[src/rtl/lsu_if.sv]
// lsu_if: request/response handshake plus split read/write memory port of the lsu.
interface lsu_if;
  logic        req_valid_i;
  logic        req_ready_o;
  logic        req_we_i;
  logic [1:0]  req_acc_i;
  logic        req_sext_i;
  logic [31:0] req_addr_i;
  logic [31:0] req_data_i;
  logic        rsp_valid_o;
  logic [31:0] rsp_data_o;
  logic        rsp_err_o;
  logic        mem_r_en_o;
  logic        mem_sext_o;
  logic [1:0]  mem_acc_r_o;
  logic [31:0] mem_addr_r_o;
  logic [31:0] mem_data_r_i;
  logic        mem_wr_en_o;
  logic [1:0]  mem_acc_w_o;
  logic [31:0] mem_addr_w_o;
  logic [31:0] mem_data_w_o;
  logic        mem_wr_ready_i;
  modport slave (
    input  req_valid_i, req_we_i, req_acc_i, req_sext_i, req_addr_i, req_data_i,
    input  mem_data_r_i, mem_wr_ready_i,
    output req_ready_o, rsp_valid_o, rsp_data_o, rsp_err_o,
    output mem_r_en_o, mem_sext_o, mem_acc_r_o, mem_addr_r_o,
    output mem_wr_en_o, mem_acc_w_o, mem_addr_w_o, mem_data_w_o
  );
  modport master (
    output req_valid_i, req_we_i, req_acc_i, req_sext_i, req_addr_i, req_data_i,
    output mem_data_r_i, mem_wr_ready_i,
    input  req_ready_o, rsp_valid_o, rsp_data_o, rsp_err_o,
    input  mem_r_en_o, mem_sext_o, mem_acc_r_o, mem_addr_r_o,
    input  mem_wr_en_o, mem_acc_w_o, mem_addr_w_o, mem_data_w_o
  );
endinterface

[src/rtl/lsu.sv]
// lsu: single-outstanding load/store unit bridging a request port to a split read/write memory port.
module lsu #(
  parameter logic [31:0] MAP_ZERO = 32'h0,
  parameter int          ROWS     = 512
) (
  input logic clk_i,
  input logic rstn_i,
  lsu_if.slave bus
);
  typedef enum logic [2:0] {IDLE, LOAD_A, LOAD_B, STORE, COMMIT, RESP} state_t;
  localparam logic [32:0] LO = {1'b0, MAP_ZERO};
  localparam logic [32:0] HI = LO + 33'(ROWS) * 33'd4;
  state_t      state_q, state_d;
  logic        we_q, sext_q, rsp_err_q;
  logic [1:0]  acc_q;
  logic [31:0] addr_q, data_q, rsp_data_q;
  logic        misaligned, out_of_range, bad, accept, ld, st;
  // 2'b11 is treated as a word access
  assign misaligned   = bus.req_acc_i == 2'b00 ? 1'b0 :
                        bus.req_acc_i == 2'b01 ? bus.req_addr_i[0] : |bus.req_addr_i[1:0];
  assign out_of_range = {1'b0, bus.req_addr_i} < LO || {1'b0, bus.req_addr_i} >= HI;
  assign bad          = misaligned | out_of_range;
  assign accept       = state_q == IDLE && bus.req_valid_i;
  always_comb begin
    state_d = state_q;
    case (state_q)
      IDLE:    state_d = !bus.req_valid_i ? IDLE : bad ? RESP : bus.req_we_i ? STORE : LOAD_A;
      LOAD_A:  state_d = LOAD_B;
      LOAD_B:  state_d = RESP;
      STORE:   state_d = bus.mem_wr_ready_i ? COMMIT : STORE;
      COMMIT:  state_d = RESP;
      default: state_d = IDLE;
    endcase
  end
  always_ff @(posedge clk_i or negedge rstn_i)
    if (!rstn_i) begin
      state_q    <= IDLE;
      we_q       <= 1'b0;
      sext_q     <= 1'b0;
      acc_q      <= 2'b00;
      addr_q     <= '0;
      data_q     <= '0;
      rsp_err_q  <= 1'b0;
      rsp_data_q <= '0;
    end else begin
      state_q <= state_d;
      if (accept) begin
        we_q   <= bus.req_we_i;
        sext_q <= bus.req_sext_i;
        acc_q  <= bus.req_acc_i;
        addr_q <= bus.req_addr_i;
        data_q <= bus.req_data_i;
      end
      // response registers change only on entry to RESP so they hold until the next one
      if (state_d == RESP && state_q != RESP) begin
        rsp_err_q  <= state_q == IDLE;
        rsp_data_q <= state_q == LOAD_B ? bus.mem_data_r_i : '0;
      end
    end
  assign ld = state_q == LOAD_A || state_q == LOAD_B;
  assign st = state_q == STORE || state_q == COMMIT;
  assign bus.req_ready_o  = state_q == IDLE;
  assign bus.rsp_valid_o  = state_q == RESP;
  assign bus.rsp_err_o    = rsp_err_q;
  assign bus.rsp_data_o   = rsp_data_q;
  assign bus.mem_r_en_o   = ld;
  assign bus.mem_sext_o   = ld ? sext_q : 1'b0;
  assign bus.mem_acc_r_o  = ld ? acc_q : 2'b00;
  assign bus.mem_addr_r_o = ld ? addr_q : '0;
  assign bus.mem_wr_en_o  = state_q == STORE;
  assign bus.mem_acc_w_o  = st ? acc_q : 2'b00;
  assign bus.mem_addr_w_o = st ? addr_q : '0;
  assign bus.mem_data_w_o = st ? data_q : '0;
endmodule

[src/flat_wrapper.sv]
// flat-port wrapper written by rule: the top's interface ports become plain ports
module lsu_flat 
#(
  parameter logic [31:0] MAP_ZERO = 32'h0,
  parameter int          ROWS     = 512
)
  (clk_i, rstn_i, bus_req_valid_i, bus_req_we_i, bus_req_acc_i, bus_req_sext_i, bus_req_addr_i, bus_req_data_i, bus_mem_data_r_i, bus_mem_wr_ready_i, bus_req_ready_o, bus_rsp_valid_o, bus_rsp_data_o, bus_rsp_err_o, bus_mem_r_en_o, bus_mem_sext_o, bus_mem_acc_r_o, bus_mem_addr_r_o, bus_mem_wr_en_o, bus_mem_acc_w_o, bus_mem_addr_w_o, bus_mem_data_w_o);
  lsu_if bus_i ();
  input logic clk_i;
  input logic rstn_i;
  input wire logic [$bits(bus_i.req_valid_i)-1:0] bus_req_valid_i;
  input wire logic [$bits(bus_i.req_we_i)-1:0] bus_req_we_i;
  input wire logic [$bits(bus_i.req_acc_i)-1:0] bus_req_acc_i;
  input wire logic [$bits(bus_i.req_sext_i)-1:0] bus_req_sext_i;
  input wire logic [$bits(bus_i.req_addr_i)-1:0] bus_req_addr_i;
  input wire logic [$bits(bus_i.req_data_i)-1:0] bus_req_data_i;
  input wire logic [$bits(bus_i.mem_data_r_i)-1:0] bus_mem_data_r_i;
  input wire logic [$bits(bus_i.mem_wr_ready_i)-1:0] bus_mem_wr_ready_i;
  output wire logic [$bits(bus_i.req_ready_o)-1:0] bus_req_ready_o;
  output wire logic [$bits(bus_i.rsp_valid_o)-1:0] bus_rsp_valid_o;
  output wire logic [$bits(bus_i.rsp_data_o)-1:0] bus_rsp_data_o;
  output wire logic [$bits(bus_i.rsp_err_o)-1:0] bus_rsp_err_o;
  output wire logic [$bits(bus_i.mem_r_en_o)-1:0] bus_mem_r_en_o;
  output wire logic [$bits(bus_i.mem_sext_o)-1:0] bus_mem_sext_o;
  output wire logic [$bits(bus_i.mem_acc_r_o)-1:0] bus_mem_acc_r_o;
  output wire logic [$bits(bus_i.mem_addr_r_o)-1:0] bus_mem_addr_r_o;
  output wire logic [$bits(bus_i.mem_wr_en_o)-1:0] bus_mem_wr_en_o;
  output wire logic [$bits(bus_i.mem_acc_w_o)-1:0] bus_mem_acc_w_o;
  output wire logic [$bits(bus_i.mem_addr_w_o)-1:0] bus_mem_addr_w_o;
  output wire logic [$bits(bus_i.mem_data_w_o)-1:0] bus_mem_data_w_o;
  assign bus_i.req_valid_i = bus_req_valid_i;
  assign bus_i.req_we_i = bus_req_we_i;
  assign bus_i.req_acc_i = bus_req_acc_i;
  assign bus_i.req_sext_i = bus_req_sext_i;
  assign bus_i.req_addr_i = bus_req_addr_i;
  assign bus_i.req_data_i = bus_req_data_i;
  assign bus_i.mem_data_r_i = bus_mem_data_r_i;
  assign bus_i.mem_wr_ready_i = bus_mem_wr_ready_i;
  assign bus_req_ready_o = bus_i.req_ready_o;
  assign bus_rsp_valid_o = bus_i.rsp_valid_o;
  assign bus_rsp_data_o = bus_i.rsp_data_o;
  assign bus_rsp_err_o = bus_i.rsp_err_o;
  assign bus_mem_r_en_o = bus_i.mem_r_en_o;
  assign bus_mem_sext_o = bus_i.mem_sext_o;
  assign bus_mem_acc_r_o = bus_i.mem_acc_r_o;
  assign bus_mem_addr_r_o = bus_i.mem_addr_r_o;
  assign bus_mem_wr_en_o = bus_i.mem_wr_en_o;
  assign bus_mem_acc_w_o = bus_i.mem_acc_w_o;
  assign bus_mem_addr_w_o = bus_i.mem_addr_w_o;
  assign bus_mem_data_w_o = bus_i.mem_data_w_o;
  lsu #(.MAP_ZERO(MAP_ZERO), .ROWS(ROWS)) u_core (.clk_i(clk_i), .rstn_i(rstn_i), .bus(bus_i));
endmodule
[config.mk]
export PLATFORM = asap7
export DESIGN_NAME = lsu_flat
export DESIGN_NICKNAME = d
export VERILOG_FILES = /design/src/rtl/lsu_if.sv /design/src/rtl/lsu.sv /design/src/flat_wrapper.sv
export SDC_FILE = /design/constraint.sdc
export NUM_CORES = 1
export LEC_CHECK = 0
export BUFFER_PORTS_ARGS = -buffer_cell BUFx2_ASAP7_75t_R
export CAP_MARGIN = 20
export CELL_PAD_IN_SITES_DETAIL_PLACEMENT = 1
export CELL_PAD_IN_SITES_GLOBAL_PLACEMENT = 2
export CORE_MARGIN = 2.5
export CORE_UTILIZATION = 33
export CORNER = WC
export DETAILED_ROUTE_END_ITERATION = 16
export PLACE_DENSITY = 0.95
export SYNTH_ARGS = -nofsm -noshare
export SYNTH_HDL_FRONTEND = slang
export SYNTH_SLANG_ARGS = --single-unit
[constraint.sdc]
# times in ps, capacitances in fF
create_clock -name clk_i -period 970 [get_ports clk_i]
set_input_delay 97 -clock clk_i [delete_from_list [all_inputs] [get_ports clk_i]]
set_output_delay 97 -clock clk_i [all_outputs]
set_load 2 [all_outputs]
======== Word level (Yosys, flattened, before mapping) ========
Index checks and enable logic that the tools add are counted.
word-level totals
  register bits ........................... 103
  input bits .............................. 104
  output and inout port bits .............. 138
operators by class
  eq/ne operators ......................... 8
  multiplexer cells ....................... 14
  bitwise operators ....................... 1
  $lt $le $gt $ge ......................... 1
  reductions and logical operators ........ 8
operator list
  cell                                                    count
  2-to-1 mux 32 bit                                       4
  >= comparator 32 x 12 -> 1 bit (second input constant)  1
  one-hot mux 3 bit (4 select lines)                      1
  equality test 3 bit (second input constant)             3
  2-to-1 mux 3 bit                                        3
  equality test 3 x 2 -> 1 bit (second input constant)    2
  2-to-1 mux 2 bit                                        3
  OR reduction 2 bit                                      2
  equality test 3 x 1 -> 1 bit (second input constant)    1
  logical NOT 3 bit                                       1
  2-to-1 mux 1 bit                                        3
  inequality test 3 bit (second input constant)           1
  equality test 2 x 1 -> 1 bit (second input constant)    1
  logical AND 1 bit                                       2
  logical NOT 2 bit                                       1
  logical OR 1 bit                                        2
  bitwise OR 1 bit                                        1

======== Logic depth before layout (Yosys ltp) ========
Gate-level depths: netlist of run 1.
  depth after elaboration ................. 9
  depth in mapped cells ................... 8
  mapped depth without buffers ............ 4

======== Least setup slack after synthesis of run 1 ========
Ideal clock, no wire load.
  kind .................................... register to output
  start point ............................. reg u_core.state_q[1]
  end point ............................... out bus_mem_acc_w_o[0]
  buffers on the path ..................... 2
  cell stages (with the launch flop) ...... 7
  path slack .............................. 518.5 ps
  arrival time ............................ 354.5 ps
  required time ........................... 873.0 ps
  cell sequence ........................... DFFASRHQNx1 INVx1 OR3x1 AND2x2 BUFx3 BUFx2 NOR2x1
on the way
  cells in the longest elaborated chain, start to end .. 3
  elaborated cells between the ends (all ways) .. 4
  those cells by class .................... 2 x eq/ne; 1 x mux; 1 x reduce/logical
RTL lines
  what                                                                 line                source
  start, declared                                                      lsu.sv:13           state_t state_q, state_d;
  start signal, assigned                                               lsu.sv:46           state_q <= state_d;
  equality test 3 x 2 -> 1 bit or equality test 3 bit (tied branches)  lsu.sv:61           assign st = state_q == STORE || state_q == COMMIT;
  logical OR 1 bit *                                                   lsu.sv:61
  2-to-1 mux 2 bit *                                                   lsu.sv:71           assign bus.mem_acc_w_o = st ? acc_q : 2'b00;
  end, declared                                                        flat_wrapper.sv:28  output wire logic [$bits(bus_i.mem_acc_w_o)-1:0] bus_mem_acc_w_o;
Every way passes the cells marked *; elsewhere a longest branch is shown, timed or not.

======== Worst setup path after layout of run 1 ========
  start point ............................. reg u_core.state_q[2]
  end point ............................... out bus_mem_addr_w_o[23]
on the way
  cells in the longest elaborated chain, start to end .. 3
  elaborated cells between the ends (all ways) .. 4
  those cells by class .................... 2 x eq/ne; 1 x mux; 1 x reduce/logical
RTL lines
  what                                                                 line                source
  equality test 3 x 2 -> 1 bit or equality test 3 bit (tied branches)  lsu.sv:61
  logical OR 1 bit *                                                   lsu.sv:61
  2-to-1 mux 32 bit *                                                  lsu.sv:72           assign bus.mem_addr_w_o = st ? addr_q : '0;
  end, declared                                                        flat_wrapper.sv:29  output wire logic [$bits(bus_i.mem_addr_w_o)-1:0] bus_mem_addr_w_o;
Marked as above.

==> summary.md, run 1 <==
| Metric | Value |
|---|---|
| Status | `finished, final reports clean` |
| Register area share after synthesis | `52.8%` |
| Drt first pass iters | `4` |
| # DRC | `0` |
| Reg clk slew, reported paths | `46 ps` |
| Pwr Total | `0.567 mW` |
| Largest net degree at the start of global routing | `79` |
| Peak fanout along the critical path | `42` |
| Unrepaired setup endpoints after global routing | `no` |
| Clk Latency, worst-skew pair | `95 ps` |
| Drt initial violations | `235` |
| Initial cell density of the core | `34.0%` |
| Final worst-path cycle share | `74.4%` |
| Worst Reg-to-Reg Cells | `5` |
| TritonCTS clock tree | `done` |
| Slew @ Worst Pin | `257 ps` |
| Vias in the first global route | `5489` |
| Final Critical Period | `722 ps` |
| Wl on M2 | `750 µm` |
| YS warnings | `1` |
| Die width | `20.0 µm` |
| CTS Sinks | `103` |
| Setup WS post-layout | `248 ps` |
| CTS Root Cell | `BUFx4` |
| HP Class | `in -> async` |
| Die area | `399 µm²` |
| Avg WL per Cell | `2.51 µm` |
| Clock skew | `6.50 ps` |
| Hold slack final | `11.0 ps` |
| Xor-xnor portion of the synthesized cell area | `0.434%` |
| Relative slew slack | `19.7%` |
| Core ar. | `217 µm²` |
| M4 wire len | `435 µm` |
| Leakage power | `955 nW` |
| Cell count after synthesis | `507` |
| Required time worst endpoint | `873 ps` |
| Layout area overhead | `29.9%` |
| Worst endpoint data arrival time | `625 ps` |
| Compound-Gate Fraction of Synth Area | `14.3%` |
| CP Launch Type | `flop` |
| Fin Setup TNS | `0 ps` |
| R2r startpoint | `u_core.state_q[2]` |
| Via count | `5617` |
| Post-CTS repair timing setup buffer count | `0` |
| Mapped Avg Cell Area | `0.146 µm²` |
| CTS Buf Count | `9` |
| Setup violations, final | `0` |
| Seq cells post-synth | `103` |
| Final HPWL DP | `1830 µm` |
| Dpl ws | `358 ps` |
| Power density over the cells | `5900 nW/µm²` |
| Reg-to-reg endpoint | `u_core.data_q[10]` |
| End point of the critical path | `bus_mem_addr_w_o[23]` |
| Gr usage total | `6.71%` |
| Fillcell total | `1486` |
| GP Congestion | `0.542` |
| Largest family of logic cells by synthesized area | `simple AND/OR/NAND/NOR gates` |
| Crit path launch | `u_core.state_q[2]` |
| Post-CTS resize count | `0` |
| Core Rows | `54` |
| Grt total ovfl | `0` |
| M3 wire len | `872 µm` |
| Slew Limit Fails | `0` |
| IO Count | `242` |
| WL final | `2300 µm` |
| WS Path Type | `reg -> out` |
| First-pass GRT wire length | `3370 µm` |
| CTS Buffer Depth | `2` |
| Vias/cell | `6.15` |
| Post-synth cell types | `23` |
| Max Cap Viol | `0` |
| Die Y | `20.0 µm` |
| Simple-Gate Fraction of Synth Area | `22.3%` |
| Synth Cell Area | `74.0 µm²` |
| Critical path capture point type | `output pin` |
| Final hold vios | `0` |
| CTS Hold Bufs | `0` |
| IO buf count | `241` |
| Achievable Freq | `1390 MHz` |
| Reg2reg setup slack | `380 ps` |
| Detail Route Antenna Nets | `0` |
| Ant diodes | `0` |
| Nets | `905` |
| Share of layout cells above drive strength 1 | `34.1%` |
| Adder-cell share of the synthesized area | `0%` |
| Worst vdd ir | `1.51 mV` |
| H-tree depth | `3` |
## where the power goes
group | internal, mW | switching [mW] | total, mW
Combinational | 0.131 | 0.169 | 0.301
Sequential | 0.164 | 0.0425 | 0.207
Clock | 0.0266 | 0.0330 | 0.0597
## worst min path at each step
stage / from / to / slack (ps) / cells past startpoint
6_report: rstn_i / u_core.bus.rsp_data_o[16] / 11 / 1
5_1_grt: rstn_i / u_core.bus.rsp_data_o[14] / 4 / 1
4_1_cts: rstn_i / u_core.bus.rsp_data_o[16] / 9 / 1
3_5_place_dp: u_core.bus.rsp_err_o / u_core.bus.rsp_err_o / 87 / 1
3_3_place_gp: u_core.bus.rsp_err_o / u_core.bus.rsp_err_o / 86 / 1
2_1_floorplan: rstn_i / u_core.acc_q[0] / 69 / 0
## area by class of cell
class / count / area (µm²) / area share [%]
sequential: 103 / 39.0 / 40.6
multi-input combinational: 295 / 27.4 / 28.5
timing repair buffer: 248 / 18.3 / 19.0
tie: 103 / 4.51 / 4.69
tap: 108 / 3.15 / 3.28
inverter: 41 / 1.79 / 1.87
clock buffer: 13 / 1.68 / 1.74
clock inverter: 3 / 0.262 / 0.273
## worst max-delay path, stage by stage, from the launching register on
cell	delay (ps)
DFFASRHQNx1	134
INVx1	33
OR3x1	42
AND2x2	123
BUFx6f	104
NOR2x1	36
BUFx2	41
## kinds of logic after synthesis
family / count (synthesis)
compound gates: 106
buf+inv: 108
other cells: 1
flops: 103
simple gates: 187
xor+xnor: 2
## registers in the layout, indices dropped and copies added (netlist names)
register and count:
u_core.acc_q 2, u_core.addr_q 32, u_core.bus.rsp_data_o 32, u_core.bus.rsp_err_o 1
u_core.data_q 32, u_core.sext_q 1, u_core.state_q 3
## metal layers
layer,track usage (%),part of all wire [%],vias to the layer above
M1,-,-,2093
M2,11.9,33,3021
M3,10.5,38,372
M4,6.95,19,131
M5,4.52,10,0
M6,0,0,0
M7,0,0,-
## cells in the final DEF (no fill, tap or decap), drive strengths merged, types with 2 or more instances in the layout
cell type  netlist  routed
AO32            32      32
OA21             4       4
BUF             67     261
XOR2             2       2
NOR2           167     167
AND3             3       3
AO21            65      65
OAI21            2       2
NAND2            7       7
DFFASRHQN      103     103
TIEHI            1     103
OR4              5       5
AND2             2       2
INV             41      44
OR3              2       2
## cell usage after synthesis (all sizes together)
| library cell | n | area share [%] |
|---|---|---|
| AND2 | 2 | 0.32 |
| AND3 | 3 | 0.35 |
| AO21 | 65 | 7.7 |
| AO211 | 1 | 0.32 |
| AO32 | 32 | 5.0 |
| AO33 | 1 | 0.20 |
| BUF | 67 | 7.7 |
| DFFASRHQN | 103 | 53 |
| INV | 41 | 2.4 |
| NAND2 | 7 | 0.83 |
| NOR2 | 167 | 20 |
| OA21 | 4 | 0.55 |
| OA211 | 1 | 0.16 |
| OAI21 | 2 | 0.32 |
| OR3 | 2 | 0.24 |
| OR4 | 5 | 0.69 |
| OR5 | 1 | 0.16 |
| TIEHI | 1 | 0.059 |
| XOR2 | 2 | 0.43 |
## per-stage QoR
step	area, µm²	util, %	instances
after detailed placement	94.2	43.3	898
after global placement	94.2	43.3	898
after global routing	96.1	44.2	914
after CTS	96.1	44.2	914
after floorplan	78.4	-	609
final	96.1	44.2	914
(Power assumes the default switching activity.)
==> run 2, diff against run 1 <==
--- a/config.mk
+++ b/config.mk
@@ -10,10 +10,10 @@
 export CELL_PAD_IN_SITES_DETAIL_PLACEMENT = 1
 export CELL_PAD_IN_SITES_GLOBAL_PLACEMENT = 2
 export CORE_MARGIN = 2.5
-export CORE_UTILIZATION = 33
+export CORE_UTILIZATION = 28
 export CORNER = WC
 export DETAILED_ROUTE_END_ITERATION = 16
-export PLACE_DENSITY = 0.95
+export PLACE_DENSITY = 0.89
 export SYNTH_ARGS = -nofsm -noshare
 export SYNTH_HDL_FRONTEND = slang
 export SYNTH_SLANG_ARGS = --single-unit
==> constraint.sdc (replaced) <==
# times in ps, capacitances in fF
create_clock -name clk_i -period 580 [get_ports clk_i]
set_input_delay 58 -clock clk_i [delete_from_list [all_inputs] [get_ports clk_i]]
set_output_delay 58 -clock clk_i [all_outputs]
set_load 2 [all_outputs]
==> summary.md, run 2 (same netlist as run 1, synthesis figures left out) <==
| Metric | Value |
|---|---|
| HP Class | `in -> reg` |
| Setup violations, final | `0` |
| Combinational power share | `55.0%` |
| Critical path capture point type | `output pin` |
| Vias in the first global route | `6173` |
| Drt initial violations | `189` |
| First-pass GRT wire length | `3760 µm` |
| Worst vdd ir | `4.22 mV` |
| WL final | `2640 µm` |
| Grt total ovfl | `0` |
| Nets | `1080` |
| Net Switching | `0.435 mW` |
| Gr usage total | `6.67%` |
| Core ar. | `258 µm²` |
| Ant diodes | `0` |
| Slew @ Worst Pin | `289 ps` |
| Clock Power Share | `9.8%` |
| Share of layout cells above drive strength 1 | `46.0%` |
| CP peak stage delay | `126 ps` |
| IO Count | `242` |
| CTS Root Cell | `BUFx4` |
| Drt first pass iters | `3` |
| Clock skew | `8.77 ps` |
| GP Congestion | `0.513` |
| Crit path cell chain | `OR3x1 -> AND2x2 -> BUFx6f -> BUFx12f -> NOR2x1 -> BUFx2` |
| H-tree depth | `3` |
| CTS Buf Count | `9` |
| Slew Limit Fails | `0` |
| Relative slew slack | `9.54%` |
| Die Y | `21.3 µm` |
| HP Start | `bus_req_addr_i[14]` |
| Fin Setup TNS | `0 ps` |
| Achievable Freq | `1790 MHz` |
| Dpl ws | `102 ps` |
| TritonCTS clock tree | `done` |
| CP Launch Type | `flop` |
| Fillcell total | `1724` |
| # DRC | `0` |
| Worst Reg-to-Reg Cells | `6` |
| Initial cell density of the core | `28.7%` |
| Required time worst endpoint | `522 ps` |
| Detail Route Antenna Nets | `0` |
| CTS Sinks | `103` |
| Via count | `6484` |
| Reg clk slew, reported paths | `52 ps` |
| Int Pwr | `0.544 mW` |
| Clk Latency, worst-skew pair | `101 ps` |
| Seq pwr share | `35.2%` |
| Worst Hold Depth | `3` |
| WS Path Type | `reg -> out` |
| Avg WL per Cell | `2.40 µm` |
| Hold endpoint | `u_core.addr_q[14]` |
| CTS Buffer Depth | `2` |
| R2r startpoint | `u_core.state_q[0]` |
| Worst endpoint data arrival time | `500 ps` |
| Worst path buffer plus inverter count | `3` |
| Leading cell type in the layout, fill and taps excluded | `BUFx2` |
| Die width | `21.3 µm` |
| Leakage power | `1130 nW` |
| Most frequent cells in the layout | `BUFx2, NOR2x1, DFFASRHQNx1, TIEHIx1, AO21x1` |
| Power density over the cells | `8890 nW/µm²` |
| Multi-input gate area | `27.4 µm²` |
| Reg-to-reg endpoint | `u_core.data_q[1]` |
| Final worst-path cycle share | `96.3%` |
| Max Cap Viol | `0` |
| Peak fanout along the critical path | `27` |
| Levels on crit path | `6` |
| Reg2reg setup slack | `101 ps` |
| Largest net degree at the start of global routing | `73` |
| Final Critical Period | `558 ps` |
| Critical Path Slowest Stage Cell | `DFFASRHQNx1` |
| IO buf count | `241` |
| CP delay by family, top | `simple AND/OR/NAND/NOR gates` |
| Final HPWL DP | `1890 µm` |
| Layout area overhead | `48.9%` |
| Final hold vios | `0` |
| Die area | `452 µm²` |
| Vias/cell | `5.90` |
| Setup WS post-layout | `21.7 ps` |
| Switching share of power | `44.3%` |
| Core Rows | `59` |
| Register Area | `39.0 µm²` |
| Status | `finished, final reports clean` |
==> run 2: changes by cell type in the layout (fill, tap and decap cells not counted), sizes merged <==
cell and delta:
BUF +171, CKINVDC +4
==> run 2: metrics by stage <==
stage,hold slack [ps],util [%],power (mW),area [µm²],std cells
global route,0.393,42.7,1.03,110,1099
floorplan,29.8,-,0.741,78.4,609
global placement,84.2,36.8,0.865,95.0,913
CTS,0.0804,41.5,0.980,107,1059
finish,7.24,42.7,0.980,110,1099
detailed placement,85.4,36.8,0.869,95.0,913
==> run 2: what timing repair did <==
| action | CTS | global route |
|---|---|---|
| setup buffers | 2 | 2 |
| endpoints found under the hold margin | 101 | 46 |
| hold buffers | 128 | 38 |
| gates resized for setup | 2 | 5 |
| setup endpoints to repair | 67 | 81 |
==> run 2: routing by layer <==
metal  GRT usage (%)  vias to the layer above  wire, µm
M3              12.5                      419      1180
M2              13.1                     3480       916
M1                 -                     2443         -
M5              2.81                        2       173
M4              4.56                      140       370
M7                 0                        -         0
M6                 0                        0         0
==> run 2: area by class of cell <==
| cell class | count | area share [%] |
|---|---|---|
| Tap cell | 118 | 3.12 |
| Clock inverter | 7 | 1.48 |
| Tie cell | 103 | 4.09 |
| Inverter | 41 | 1.64 |
| Clock buffer | 9 | 0.834 |
| Multi-Input combinational cell | 295 | 24.9 |
| Sequential cell | 103 | 35.4 |
| Timing Repair Buffer | 423 | 28.5 |
==> run 2: power groups by stage <==
stage	combinational [mW]	sequential (mW)	clock (mW)
2_1_floorplan	0.402	0.339	0
3_3_place_gp	0.515	0.350	0
3_5_place_dp	0.518	0.351	0
4_1_cts	0.536	0.345	0.0988
5_1_grt	0.573	0.351	0.104
6_report	0.539	0.345	0.0960
==> run 2: tightest hold or removal path: cells and delay by family <==
family / cells / cell delay (ps)
AOI/OAI and AO/OA: 1 / 30
buffers and inverters: 2 / 52
==> run 2: worst max-delay path by stage <==
stage | from | end | slack (ps)
final | u_core.state_q[0] | bus_mem_addr_w_o[17] | 22
after global routing | u_core.state_q[0] | bus_mem_data_w_o[28] | -3
after CTS | u_core.state_q[0] | bus_mem_addr_r_o[19] | 0.9
after detailed placement | bus_req_addr_i[26] | u_core.bus.rsp_data_o[28] | 102
after global placement | bus_req_addr_i[20] | u_core.bus.rsp_data_o[24] | 106
after floorplan | u_core.state_q[1] | bus_mem_acc_w_o[0] | 167
